==> src/rtl/div_iter_pkg.sv <==
// Shared definitions for the iterative divider.
// Contents: FSM state encoding, result-select codes, iteration count and
// the all-ones quotient returned for a zero divisor.
package div_iter_pkg;

    localparam int DIV_DATA_W = 32;
    localparam int DIV_ITER   = DIV_DATA_W;

    localparam logic DIV_SEL_QUO = 1'b0;
    localparam logic DIV_SEL_REM = 1'b1;

    localparam logic [DIV_DATA_W-1:0] DIV_ZERO_QUO = {DIV_DATA_W{1'b1}};

    typedef enum logic [2:0] {
        ST_IDLE = 3'd0,
        ST_PREP = 3'd1,
        ST_CALC = 3'd2,
        ST_FIX  = 3'd3,
        ST_DONE = 3'd4
    } div_state_e;

endpackage

==> src/rtl/div_step.sv <==
// One restoring radix-2 division iteration (purely combinational).
// Ports:
//   rem, quo, divisor : current partial remainder, shifting dividend/quotient, |divisor|
//   rem_next, quo_next: values after shift-left-by-one and trial subtraction
module div_step #(
    parameter int DATA_W = 32
) (
    input  logic [DATA_W-1:0] rem,
    input  logic [DATA_W-1:0] quo,
    input  logic [DATA_W-1:0] divisor,
    output logic [DATA_W-1:0] rem_next,
    output logic [DATA_W-1:0] quo_next
);

    logic [DATA_W:0]   shifted_s;
    logic [DATA_W+1:0] diff_s;

    // Shift {rem,quo} left, trial-subtract, keep the difference when it did not borrow.
    always_comb begin
        shifted_s = {rem, quo[DATA_W-1]};
        diff_s    = {1'b0, shifted_s} - {2'b00, divisor};
        if (diff_s[DATA_W+1]) begin
            rem_next = shifted_s[DATA_W-1:0];
            quo_next = {quo[DATA_W-2:0], 1'b0};
        end else begin
            // rem < divisor always holds, so the kept difference fits in DATA_W bits
            rem_next = diff_s[DATA_W-1:0];
            quo_next = {quo[DATA_W-2:0], 1'b1};
        end
    end

endmodule

==> src/rtl/div_iter.sv <==
// Iterative 32-bit signed/unsigned divider for the execute stage.
// Ports:
//   clk, rstn      : clock (rising edge), asynchronous active-low reset
//   div_en_in      : op valid, accepted in IDLE or DONE when not flushing
//   div_rd_in      : destination tag, echoed on div_rd_out
//   div_sel_in     : 0 quotient, 1 remainder
//   div_usign      : 1 operands are signed, 0 unsigned
//   div_sr0/sr1    : dividend / divisor
//   div_flush      : cancel any in-flight op
//   div_busy       : op in PREP/CALC/FIX, upstream must stall
//   div_en_out     : one-cycle result-valid pulse (DONE state)
//   div_rd_out     : tag of the completing op
//   result         : quotient or remainder, held until the next completion
module div_iter
    import div_iter_pkg::*;
#(
    parameter int DATA_W    = 32,
    parameter bit ZERO_FAST = 1'b1
) (
    input  logic              clk,
    input  logic              rstn,
    input  logic              div_en_in,
    input  logic [4:0]        div_rd_in,
    input  logic              div_sel_in,
    input  logic              div_usign,
    input  logic [DATA_W-1:0] div_sr0,
    input  logic [DATA_W-1:0] div_sr1,
    input  logic              div_flush,
    output logic              div_busy,
    output logic              div_en_out,
    output logic [4:0]        div_rd_out,
    output logic [DATA_W-1:0] result
);

    localparam logic [5:0] CNT_LAST = 6'(DIV_ITER - 1);

    div_state_e        state_r, state_s;
    logic [5:0]        cnt_r;
    logic [4:0]        rd_r;
    logic              sel_r, sgn_r;
    logic [DATA_W-1:0] sr0_r, sr1_r;
    logic [DATA_W-1:0] quo_r, rem_r, dvs_r;
    logic              q_neg_r, r_neg_r, zero_r;
    logic              busy_r, en_out_r;
    logic [4:0]        rd_out_r;
    logic [DATA_W-1:0] result_r;

    logic              accept_s;
    logic [DATA_W-1:0] step_quo_s, step_rem_s;
    logic [DATA_W-1:0] quo_fix_s, rem_fix_s, res_s;

    function automatic logic [DATA_W-1:0] div_neg(input logic [DATA_W-1:0] v);
        return ~v + {{(DATA_W-1){1'b0}}, 1'b1};
    endfunction

    function automatic logic [DATA_W-1:0] div_abs(input logic [DATA_W-1:0] v, input logic take);
        return (take && v[DATA_W-1]) ? div_neg(v) : v;
    endfunction

    div_step #(.DATA_W(DATA_W)) u_step (
        .rem      (rem_r),
        .quo      (quo_r),
        .divisor  (dvs_r),
        .rem_next (step_rem_s),
        .quo_next (step_quo_s)
    );

    // New ops enter only when no op is in flight; flush wins over a same-cycle request.
    always_comb begin
        accept_s = div_en_in && !div_flush && (state_r == ST_IDLE || state_r == ST_DONE);
    end

    // Next-state logic.
    always_comb begin
        state_s = state_r;
        if (div_flush) begin
            state_s = ST_IDLE;
        end else begin
            case (state_r)
                ST_IDLE: state_s = accept_s ? ST_PREP : ST_IDLE;
                ST_PREP: begin
                    if (ZERO_FAST && (sr1_r == '0)) begin
                        state_s = ST_FIX;
                    end else begin
                        state_s = ST_CALC;
                    end
                end
                ST_CALC: state_s = (cnt_r == CNT_LAST) ? ST_FIX : ST_CALC;
                ST_FIX:  state_s = ST_DONE;
                ST_DONE: state_s = accept_s ? ST_PREP : ST_IDLE;
                default: state_s = ST_IDLE;
            endcase
        end
    end

    // Sign correction and result selection; a zero divisor overrides the iterated values.
    always_comb begin
        if (zero_r) begin
            quo_fix_s = DIV_ZERO_QUO;
            rem_fix_s = sr0_r;
        end else begin
            quo_fix_s = q_neg_r ? div_neg(quo_r) : quo_r;
            rem_fix_s = r_neg_r ? div_neg(rem_r) : rem_r;
        end
        res_s = (sel_r == DIV_SEL_REM) ? rem_fix_s : quo_fix_s;
    end

    // State register.
    always_ff @(posedge clk or negedge rstn) begin
        if (!rstn) begin
            state_r <= ST_IDLE;
        end else begin
            state_r <= state_s;
        end
    end

    // Operand capture, magnitude preparation and iteration datapath.
    always_ff @(posedge clk or negedge rstn) begin
        if (!rstn) begin
            cnt_r   <= 6'd0;
            rd_r    <= 5'd0;
            sel_r   <= 1'b0;
            sgn_r   <= 1'b0;
            sr0_r   <= '0;
            sr1_r   <= '0;
            quo_r   <= '0;
            rem_r   <= '0;
            dvs_r   <= '0;
            q_neg_r <= 1'b0;
            r_neg_r <= 1'b0;
            zero_r  <= 1'b0;
        end else begin
            if (accept_s) begin
                rd_r  <= div_rd_in;
                sel_r <= div_sel_in;
                sgn_r <= div_usign;
                sr0_r <= div_sr0;
                sr1_r <= div_sr1;
            end
            case (state_r)
                ST_PREP: begin
                    quo_r   <= div_abs(sr0_r, sgn_r);
                    dvs_r   <= div_abs(sr1_r, sgn_r);
                    rem_r   <= '0;
                    cnt_r   <= 6'd0;
                    q_neg_r <= sgn_r & (sr0_r[DATA_W-1] ^ sr1_r[DATA_W-1]);
                    r_neg_r <= sgn_r & sr0_r[DATA_W-1];
                    zero_r  <= (sr1_r == '0);
                end
                ST_CALC: begin
                    quo_r <= step_quo_s;
                    rem_r <= step_rem_s;
                    cnt_r <= cnt_r + 6'd1;
                end
                default: begin
                end
            endcase
            if (div_flush) begin
                cnt_r <= 6'd0;
            end
        end
    end

    // Registered outputs: busy/valid follow the next state, result/tag load on FIX exit.
    always_ff @(posedge clk or negedge rstn) begin
        if (!rstn) begin
            busy_r   <= 1'b0;
            en_out_r <= 1'b0;
            rd_out_r <= 5'd0;
            result_r <= '0;
        end else begin
            busy_r   <= (state_s == ST_PREP) || (state_s == ST_CALC) || (state_s == ST_FIX);
            en_out_r <= (state_s == ST_DONE);
            if (state_r == ST_FIX && !div_flush) begin
                result_r <= res_s;
                rd_out_r <= rd_r;
            end
        end
    end

    assign div_busy   = busy_r;
    assign div_en_out = en_out_r;
    assign div_rd_out = rd_out_r;
    assign result     = result_r;

endmodule

==> config.mk <==
export PLATFORM = asap7
export DESIGN_NAME = div_iter
export DESIGN_NICKNAME = d
export VERILOG_FILES = /design/src/rtl/div_iter_pkg.sv /design/src/rtl/div_step.sv /design/src/rtl/div_iter.sv
export SDC_FILE = /design/constraint.sdc
export NUM_CORES = 1
export LEC_CHECK = 0
export ABC_AREA = 1
export BUFFER_PORTS_ARGS = -buffer_cell BUFx2_ASAP7_75t_R
export CAP_MARGIN = 20
export CORE_MARGIN = 1
export CORE_UTILIZATION = 40
export CORNER = BC
export CTS_CLUSTER_SIZE = 24
export DETAILED_ROUTE_END_ITERATION = 12
export SLEW_MARGIN = 25
export SYNTH_ARGS = -nofsm -noshare
export SYNTH_HDL_FRONTEND = slang
export SYNTH_HIERARCHICAL = 1
export SYNTH_MINIMUM_KEEP_SIZE = 0
export SYNTH_SLANG_ARGS = --single-unit
==> constraint.sdc <==
# times in ps, capacitances in fF
create_clock -name clk -period 315 [get_ports clk]
set_input_delay 31.5 -clock clk [delete_from_list [all_inputs] [get_ports clk]]
set_output_delay 31.5 -clock clk [all_outputs]
set_load 2 [all_outputs]
==> results of run 1 <==
stage by stage:
stage | setup slack (ps) | hold WS [ps] | power, mW | utilization
floorplan | 36.76 | 14.60 | 6.017 | -
global placement | 26.54 | 40.26 | 6.544 | 0.4313
detailed placement | 17.50 | 39.34 | 6.571 | 0.4313
CTS | 13.09 | 2.012 | 7.544 | 0.4610
global route | 0.7194 | 2.902 | 7.814 | 0.4612
finish | 11.66 | 6.728 | 7.543 | 0.4612
worst paths after layout:
path | slack [ps] | from | to
setup reg to reg | 12 | rem_r[6] | rem_r[0]
max in group asynchronous | 207 | rstn | result[16]
hold / removal | 7 | rstn | dvs_r[1]
min in group clk | 7 | div_flush | cnt_r[1]
hold reg to reg | 40 | result[6] | result[6]
setup / recovery | 12 | rem_r[6] | rem_r[0]
cell type report:
class,instances,area (um2)
Fill cell,3729,388.1
Multi-Input combinational cell,1702,181.4
Sequential cell,217,82.26
Timing Repair Buffer,402,31.36
Inverter,332,14.92
Tie cell,217,9.492
Tap cell,248,7.232
Clock buffer,19,5.147
Clock inverter,5,0.3937
critical path, stage by stage, from the launching register on:
cell	delay, ps
DFFASRHQNx1	51
INVx2	19
INVx1	17
NOR2x1	15
OAI21x1	18
OAI21x1	19
INVx1	13
OAI21x1	17
AOI21x1	16
OAI21x1	15
BUFx24	24
NAND2x2	17
OAI21x1	9
AO22x1	21
routing by layer:
layer	routed length, um	share of wire
M7	0	0
M4	534	0.077
M3	3444	0.50
M2	2829	0.41
M5	120	0.017
M6	0	0
power breakdown:
group | switching (mW) | internal (mW)
clock network | 0.403 | 0.466
registers | 0.314 | 1.21
logic | 3.03 | 2.12
total | 3.74 | 3.80
cell usage after synthesis (18+ instances only):
master,count,area share
INVx1,313,0.047
NAND2x1,299,0.090
NOR2x1,297,0.089
OAI21x1,218,0.087
DFFASRHQNx1,217,0.28
AO21x1,190,0.057
AOI21x1,176,0.070
AND2x2,110,0.033
XOR2x2,101,0.056
BUFx2,92,0.023
OA21x2,51,0.018
NAND2x2,39,0.019
AO22x1,36,0.016
XNOR2x2,35,0.019
BUFx3,31,0.0093
AND3x1,26,0.0078
NAND3x1,24,0.013
AND4x1,19,0.0066
INVx2,18,0.0036
registers in the layout, summed over array words and instances, names as in the netlist, 2 cells and up:
signal / count
dvs_r: 32
quo_r: 32
rem_r: 32
result: 32
sr0_r: 32
sr1_r: 32
cnt_r: 6
div_rd_out: 5
rd_r: 5
state_r: 2
what timing repair did:
action                     in CTS  in global routing
hold buffers                  217                  1
setup endpoints to repair       0                  9
resized for setup               0                  7
hold endpoints to repair      132                  6
cells by family after synthesis:
logic type | count (synthesis) | synth area share
AND/OR/NAND/NOR | 860 | 0.2804
AO/OA/AOI/OAI | 695 | 0.2598
buffers and inverters | 481 | 0.09630
flip-flops | 217 | 0.2819
XOR/XNOR | 146 | 0.08076
adder cells (fa/ha/maj) | 1 | 0.0006996
other | 1 | 0.0001499
==> run metrics, run 1 <==
status complete, no violations; die boundary width around 29 um; vias per inst approximately 7; Clock Skew roughly 6.7 ps; CTS Root Buffer Type BUFx8; fmax between 3000 and 4000 MHz; crit-path max FO 28; Hold Vio Cnt, Final 0; Clock Latency Late Sink between 60 and 70 ps; Num CTS Buffers 14; GR Layer Usage M4 0.01597; slew margin rel. 0.4540; CTS tree built; pwr/cell area roughly 23000 mW/mm2; Slew Viols, Final 0; Pre-antenna DRT Iters 4; I/O Buffers roughly 110; Distinct cells, synth between 40 and 50; Mean Syn Cell Area between 0.1 and 0.15 um2; M2 usage 0.2479; GR Util M3 0.2066; most common cell after layout, fill and taps aside BUFx2; final worst path period share 0.9630; H-tree depth 1; Clock Sink Count roughly 220; ANT nets after route 0; Routed wire per std cell about 2.2 um; placeable core area 720.3 um2; Cell Area, Synth ~300 um2; global-route wire length before repair about 11000 um; share of cells above drive strength 1 0.2820; Pleak about 190 nW; gr usage total 0.09932; most frequent cells in the layout BUFx2, INVx1, NAND2x1; Synth Register Bits about 220; WP data required roughly 370 ps; area post-placement 310.7 um2; design area 332.2 um2; post-synthesis sequential area ratio 0.2819; Die Span Y 29.01 um; CP Class reg2reg; DRT iter0 DRCs between 400 and 500; final weighted congestion in routability-driven placement 0.6200; YS warnings 33; WP data arrival 360 ps; Finished Layout Cells about 3100; Layout Nets around 3000; TNS Setup 0 ps; Via Count 21550; CP startpoint kind flop; total grt overflow 0; maxcap violations 0; RSZ-0062 raised after global routing no; pin count of the biggest net entering global routing 59; io pins about 110; DIE AREA about 840 um2; Initial Util 0.4051; asr flop ratio synth 1.000; Synth-to-Final Area Change 13.86%; final WL 6929 um; VDD IR max approximately 0.0076 V; Worst R2R Path Depth 13; Final HPWL DP ~5500 um; CTS max path bufs 3; clock-pin slew on the worst setup and hold paths 14 ps; Least-Margin Pin Slew between 150 and 200 ps; Most Crowded Layer GR M2; crit path time final about 300 ps; antenna fix cells 0; CP Capture Type flop; Synth Flop Type DFFASRHQNx1; vias in the first global route 19890; placed insts 2900; post-route DRC violation count 0; post-CTS setup buffers 0; FP Rows 99; final setup violation count 0; Post-Syn Instances between 2000 and 2500; Hold/Removal Path Class in2async
No activity file was read; power rests on OpenSTA's default activity.
==> run 2: changes to the inputs <==
--- a/config.mk
+++ b/config.mk
@@ -6,7 +6,7 @@
 export NUM_CORES = 1
 export LEC_CHECK = 0
 export ABC_AREA = 1
-export BUFFER_PORTS_ARGS = -buffer_cell BUFx2_ASAP7_75t_R
+export BUFFER_PORTS_ARGS = -buffer_cell BUFx3_ASAP7_75t_R
 export CAP_MARGIN = 20
 export CORE_MARGIN = 1
 export CORE_UTILIZATION = 40
==> constraint.sdc (replaced) <==
# times in ps, capacitances in fF
create_clock -name clk -period 315 [get_ports clk]
set_input_delay 15.75 -clock clk [delete_from_list [all_inputs] [get_ports clk]]
set_output_delay 15.75 -clock clk [all_outputs]
set_load 2 [all_outputs]
==> run 2 against run 1 <==
First-iteration DRC count down 30%. Critical path depth unchanged. Setup slack got worse by 1.2 ps. Die area unchanged. Clock power increased by 3.7%. Non-clock buffer count increased by 72. Final cell count grew 2.3%. Fmax fell by 0.40%. Hold slack got worse by 4.0 ps. Total power up 0.94%. Critical path type unchanged. Largest cell class unchanged.
==> run metrics, run 2 (synthesis gave the netlist of run 1 again) <==
RSZ-0062 raised after global routing no; pwr/cell area 22470 mW/mm2 (-1.1%); Pre-antenna DRT Iters 3 (-1); TNS Setup 0 ps (unchanged); io pins 114 (unchanged); WP data arrival 361 ps (about the same); final weighted congestion in routability-driven placement 0.6121 (-1.3%); placeable core area 720.3 um2 (unchanged); area used by multi-input combinational logic 181.4 um2 (unchanged); WP data required 371 ps (about the same); Hold/Removal Path Class in2async; DIE AREA 841.4 um2 (unchanged); maxcap violations 0 (unchanged); Design Power 7.614 mW (+0.94%); FP Rows 99 (unchanged); Layout Nets 3035 (+2.5%); final WL 7156 um (+3.3%); Num CTS Buffers 15 (+1); Hold Vio Cnt, Final 0 (unchanged); gr usage total 0.1022 (+0.002884); Final HPWL DP 5544 um (about the same); crit-path max FO 19 (-32%); slew margin rel. 0.4526 (-0.001408); Fillers 3722 (-0.19%); crit path time final 304.6 ps (+1.212 ps); CTS tree built; post-route DRC violation count 0 (unchanged); post-cts sizing count 0 (unchanged); Pleak 199.4 nW (+2.9%); I/O Buffers 113 (unchanged); Least-Margin Pin Slew 175.2 ps (+0.4507 ps); vias in the first global route 20530 (+3.2%); Synth-to-Final Area Change 16.15%; CP Class reg2reg; most frequent cells in the layout INVx1, NAND2x1, NOR2x1; Via Count 22040 (+2.3%); DRT iter0 DRCs 317 (-30%); antenna fix cells 0 (unchanged); Reg area 82.26 um2 (unchanged); Slew Viols, Final 0 (unchanged); CTS Root Buffer Type BUFx8; VDD IR max 0.008255 V (+8.1%); share of cells above drive strength 1 0.2973 (+0.01531); total grt overflow 0 (unchanged); status complete, no violations; Post-CTS Hold Fix Bufs 292 (+35%); Clock Sink Count 217 (unchanged); pin count of the biggest net entering global routing 57 (-3.4%); vias per inst 6.855 (about the same); Die Span Y 29.01 um (unchanged); fmax 3284 MHz (-0.40%); Clock Skew 6.674 ps (+0.02303 ps); most common cell after layout, fill and taps aside INVx1; global-route wire length before repair 10980 um (+2.5%); clock-pin slew on the worst setup and hold paths 15 ps (about the same); Initial Util 0.4051 (unchanged); die boundary width 29.01 um (unchanged); H-tree depth 1 (unchanged); CP Capture Type flop; Clock Latency Late Sink 67 ps (about the same); final worst path period share 0.9668 (+0.003848); ANT nets after route 0 (unchanged); CTS max path bufs 3 (unchanged); post-CTS setup buffers 0 (unchanged); Critical Path Start rem_r[3]; Routed wire per std cell 2.226 um (+0.93%); Crit Reg-Reg Startpoint rem_r[3]; final setup violation count 0 (unchanged); CP startpoint kind flop
[run 2: cell count changes in the layout (fill, tap and decap cells not counted), moves of 2 or more]
cell / previous run / this run
BUFx2: 331 / 293
BUFx3: 59 / 170
BUFx8: 3 / 5
INVx1: 306 / 313
INVx2: 25 / 18
INVx3: 4 / 2
INVx5: 0 / 2
[run 2: path summary, 6_finish.rpt]
kind / depth (start not counted) / slack [ps] / to
worst min-delay path: 4 / 3 / sr0_r[4]
worst max-delay path: 13 / 10 / rem_r[0]
max in group asynchronous: 4 / 250 / result[0]
min in group clk: 6 / 7 / state_r[0]
worst max register to register: 13 / 10 / rem_r[0]
worst min register to register: 1 / 41 / result[5]
[run 2: critical path, stage by stage, from the launching register on]
cell and delay, ps:
DFFASRHQNx1 54, INVx1 26, INVx2 16, NOR2x1 15, OAI21x1 21, INVx1 11
AOI21x1 19, OAI21x1 18, AOI21x1 16, OAI21x1 17, BUFx6f 28, NAND2x2 14
OAI21x1 8, AO22x1 20
[run 2: layout make-up]
class                   count  share of cell area
multi-input cells        1702              0.5353
inverters                 332             0.04371
repair buffers            474              0.1117
clock buffers              20             0.01553
well taps                 248             0.02134
flip-flops and latches    217              0.2428
tie cells                 217             0.02801
clock inverters             5            0.001635
[run 2: metrics by stage]
step                      instance area, um2    util  setup slack [ps]  hold slack (ps)  std cells
after floorplan                        301.2       -             36.76           -1.154       2617
after global placement                 311.8  0.4328             28.61            27.16       2898
after detailed placement               311.8  0.4328             21.16            27.24       2898
after CTS                              338.9  0.4705             15.35            2.231       3215
after global routing                   338.9  0.4705             2.524            4.054       3215
final                                  338.9  0.4705             10.45            2.769       3215
[run 2: power by group]
| part | switching [mW] | total, mW | internal, mW |
|---|---|---|---|
| clock | 0.422 | 0.901 | 0.479 |
| combinational | 3.05 | 5.19 | 2.14 |
| sequential | 0.308 | 1.52 | 1.21 |
| total | 3.78 | 7.61 | 3.84 |
[run 2: routing by layer]
metal  global-route usage  wire length (um)  up-vias  share of wire
M3                 0.2151              3582     1077           0.50
M1                      -                 -     8491              -
M6                      0                 0        0              0
M2                 0.2518              2894    12370           0.40
M5                0.01245               127        0          0.018
M4                0.01579               553      106          0.077
M7                      0                 0        -              0
==> run 3: changes to the inputs <==
--- a/config.mk
+++ b/config.mk
@@ -8,11 +8,14 @@
 export ABC_AREA = 1
 export BUFFER_PORTS_ARGS = -buffer_cell BUFx3_ASAP7_75t_R
 export CAP_MARGIN = 20
+export CELL_PAD_IN_SITES_DETAIL_PLACEMENT = 1
+export CELL_PAD_IN_SITES_GLOBAL_PLACEMENT = 1
 export CORE_MARGIN = 1
-export CORE_UTILIZATION = 40
+export CORE_UTILIZATION = 50
 export CORNER = BC
 export CTS_CLUSTER_SIZE = 24
 export DETAILED_ROUTE_END_ITERATION = 12
+export PLACE_DENSITY_LB_ADDON = 0.1
 export SLEW_MARGIN = 25
 export SYNTH_ARGS = -nofsm -noshare
 export SYNTH_HDL_FRONTEND = slang
==> run 3 against run 2 <==
Sequential share of layout area is 0.099 points higher. Largest cell class unchanged. Setup slack lost 0.29 ps. Critical path type unchanged. Sequential power barely moved. Final area fell by 0.40%. Hold slack better by 4.1 ps. Routed wire length rose by 15%. Core utilization grew 11 points. Final cell count is 2.1% lower.
==> run metrics, run 3 (synthesis gave the netlist of run 1 again) <==
status complete, no violations; FP Rows 89 (-10%); CTS Root Buffer Type BUFx8; pwr/cell area 22730 mW/mm2 (+1.2%); Slew Viols, Final 0 (unchanged); Routed wire per std cell 2.618 um (+18%); final WL 8235 um (+15%); VDD IR max 0.007507 V (-9.1%); ANT nets after route 0 (unchanged); total grt overflow 0 (unchanged); I/O Buffers 113 (unchanged); slew margin rel. 0.3892 (-0.06337); final worst path period share 0.9678 (about the same); crit-path max FO 36 (+17); die boundary width 26.16 um (-9.8%); crit path max-delay cell type DFFASRHQNx1; Pleak 200.6 nW (+0.57%); Clock Latency Late Sink 67 ps (about the same); CP Capture Type flop; DIE AREA 684.1 um2 (-19%); Initial Util 0.5041 (+0.09906); TNS Setup 0 ps (unchanged); crit path time final 304.8 ps (+0.2921 ps); Via Count 23170 (+5.1%); CTS tree built; vias in the first global route 21620 (+5.3%); post-route DRC violation count 0 (unchanged); pin count of the biggest net entering global routing 57 (unchanged); vias per inst 7.364 (+7.4%); Final HPWL DP 5877 um (+6.0%); Pre-antenna DRT Iters 4 (+1); placed insts 2820 (-2.7%); H-tree depth 1 (unchanged); WP data arrival 355 ps (-5 ps); Least-Margin Pin Slew 195.5 ps (+20.28 ps); Synth-to-Final Area Change 15.68%; placeable core area 578.7 um2 (-20%); CP startpoint kind flop; antenna fix cells 0 (unchanged); Hold Vio Cnt, Final 0 (unchanged); Layout Nets 3036 (+0.033%); CP Class reg2reg; slowest stage delay, CP 56 ps (about the same); Hold/Removal Path Class in2async; Clock Sink Count 217 (unchanged); fmax 3280 MHz (about the same); CTS max path bufs 3 (unchanged); global-route wire length before repair 12480 um (+14%); WP data required 365 ps (-6 ps); gr usage total 0.1453 (+0.04306); Worst Path Buf+Inv 3 (-1); Num CTS Buffers 15 (unchanged); most common cell after layout, fill and taps aside NAND2x1; clock-pin slew on the worst setup and hold paths 13 ps (about the same); Clock Skew 7.433 ps (+0.7594 ps); io pins 114 (unchanged); most frequent cells in the layout NAND2x1, NOR2x1, INVx1; Die Span Y 26.16 um (-9.8%); Finished Layout Cells 3146 (-2.1%); RSZ-0062 raised after global routing no; maxcap violations 0 (unchanged); share of cells above drive strength 1 0.3032 (+0.005965); Cell Chain, Critical Path INVx2 -> INVx2 -> NAND2x1 -> NAND2x1 -> AOI21x1 -> AOI21x1 -> OAI21x1 -> AOI21x1 -> OAI21x1 -> BUFx24 -> NAND2x2 -> OAI21x1 -> AO22x1; final weighted congestion in routability-driven placement 0.6096 (-0.41%); final setup violation count 0 (unchanged); DRT iter0 DRCs 425 (+34%); Top Family by Delay on Critical Path compound AO/OA/AOI/OAI gates
## run 3: changes by cell type in the layout (fill, tap and decap cells not counted)
cell	before	now
BUFx3	170	172
BUFx12	2	0
INVx5	2	1
CKINVDCx6p67	0	1
CKINVDCx8	0	1
INVx2	18	35
INVx3	2	1
INVx11	1	0
INVx1	313	296
BUFx24	0	1
BUFx6f	11	9
INVx4	1	4
## run 3: through the flow
step	total power, mW	setup WS [ps]	hold WS, ps	cell area, um2	utilization
floorplan	6.017	36.76	-1.154	301.2	-
global placement	6.562	20.61	26.54	309.3	0.5344
detailed placement	6.618	17.06	26.78	309.3	0.5344
CTS	7.608	11.00	2.337	336.5	0.5814
global route	7.923	0.007355	5.698	337.5	0.5832
finish	7.673	10.16	6.881	337.5	0.5832
## run 3: power breakdown
part / internal (mW) / switching, mW
logic: 2.16 / 3.11
clock network: 0.441 / 0.427
registers: 1.21 / 0.326
total: 3.81 / 3.86
## run 3: what timing repair did
item / CTS / global route
endpoints found under the hold margin: 124 / 0
endpoints found under the setup margin: 0 / 15
hold buffers: 292 / 0
resized for setup: 0 / 17
setup buffers: 0 / 9
## run 3: final cells by class
| cell class | instances | area [um2] |
|---|---|---|
| Clock buffer | 18 | 4.797 |
| Timing Repair Buffer | 475 | 38.19 |
| Tie cell | 217 | 9.492 |
| Multi-Input combinational cell | 1702 | 181.4 |
| Fill cell | 4486 | 241.2 |
| Inverter | 332 | 15.06 |
| Clock inverter | 7 | 1.123 |
| Sequential cell | 217 | 82.26 |
| Tap cell | 178 | 5.190 |
## run 3: layer usage
| metal | track usage | routed length, um |
|---|---|---|
| M7 | 0 | 0 |
| M6 | 0 | 6 |
| M5 | 0.01481 | 115 |
| M4 | 0.02407 | 793 |
| M3 | 0.3101 | 4176 |
| M2 | 0.3539 | 3143 |
## run 3: tightest hold or removal path, stage by stage
cell and delay, ps:
BUFx2 10, BUFx2 11, BUFx4 21, BUFx6f 28
## run 3: final timing paths
kind | from | endpoint | slack (ps) | cells past startpoint
setup / recovery | rem_r[0] | rem_r[1] | 10 | 13
hold / removal | rstn | result[1] | 7 | 4
setup reg to reg | rem_r[0] | rem_r[1] | 10 | 13
hold reg to reg | result[6] | result[6] | 39 | 1
max in group asynchronous | rstn | rd_r[2] | 241 | 4
min in group clk | div_sr0[14] | sr0_r[14] | 9 | 6
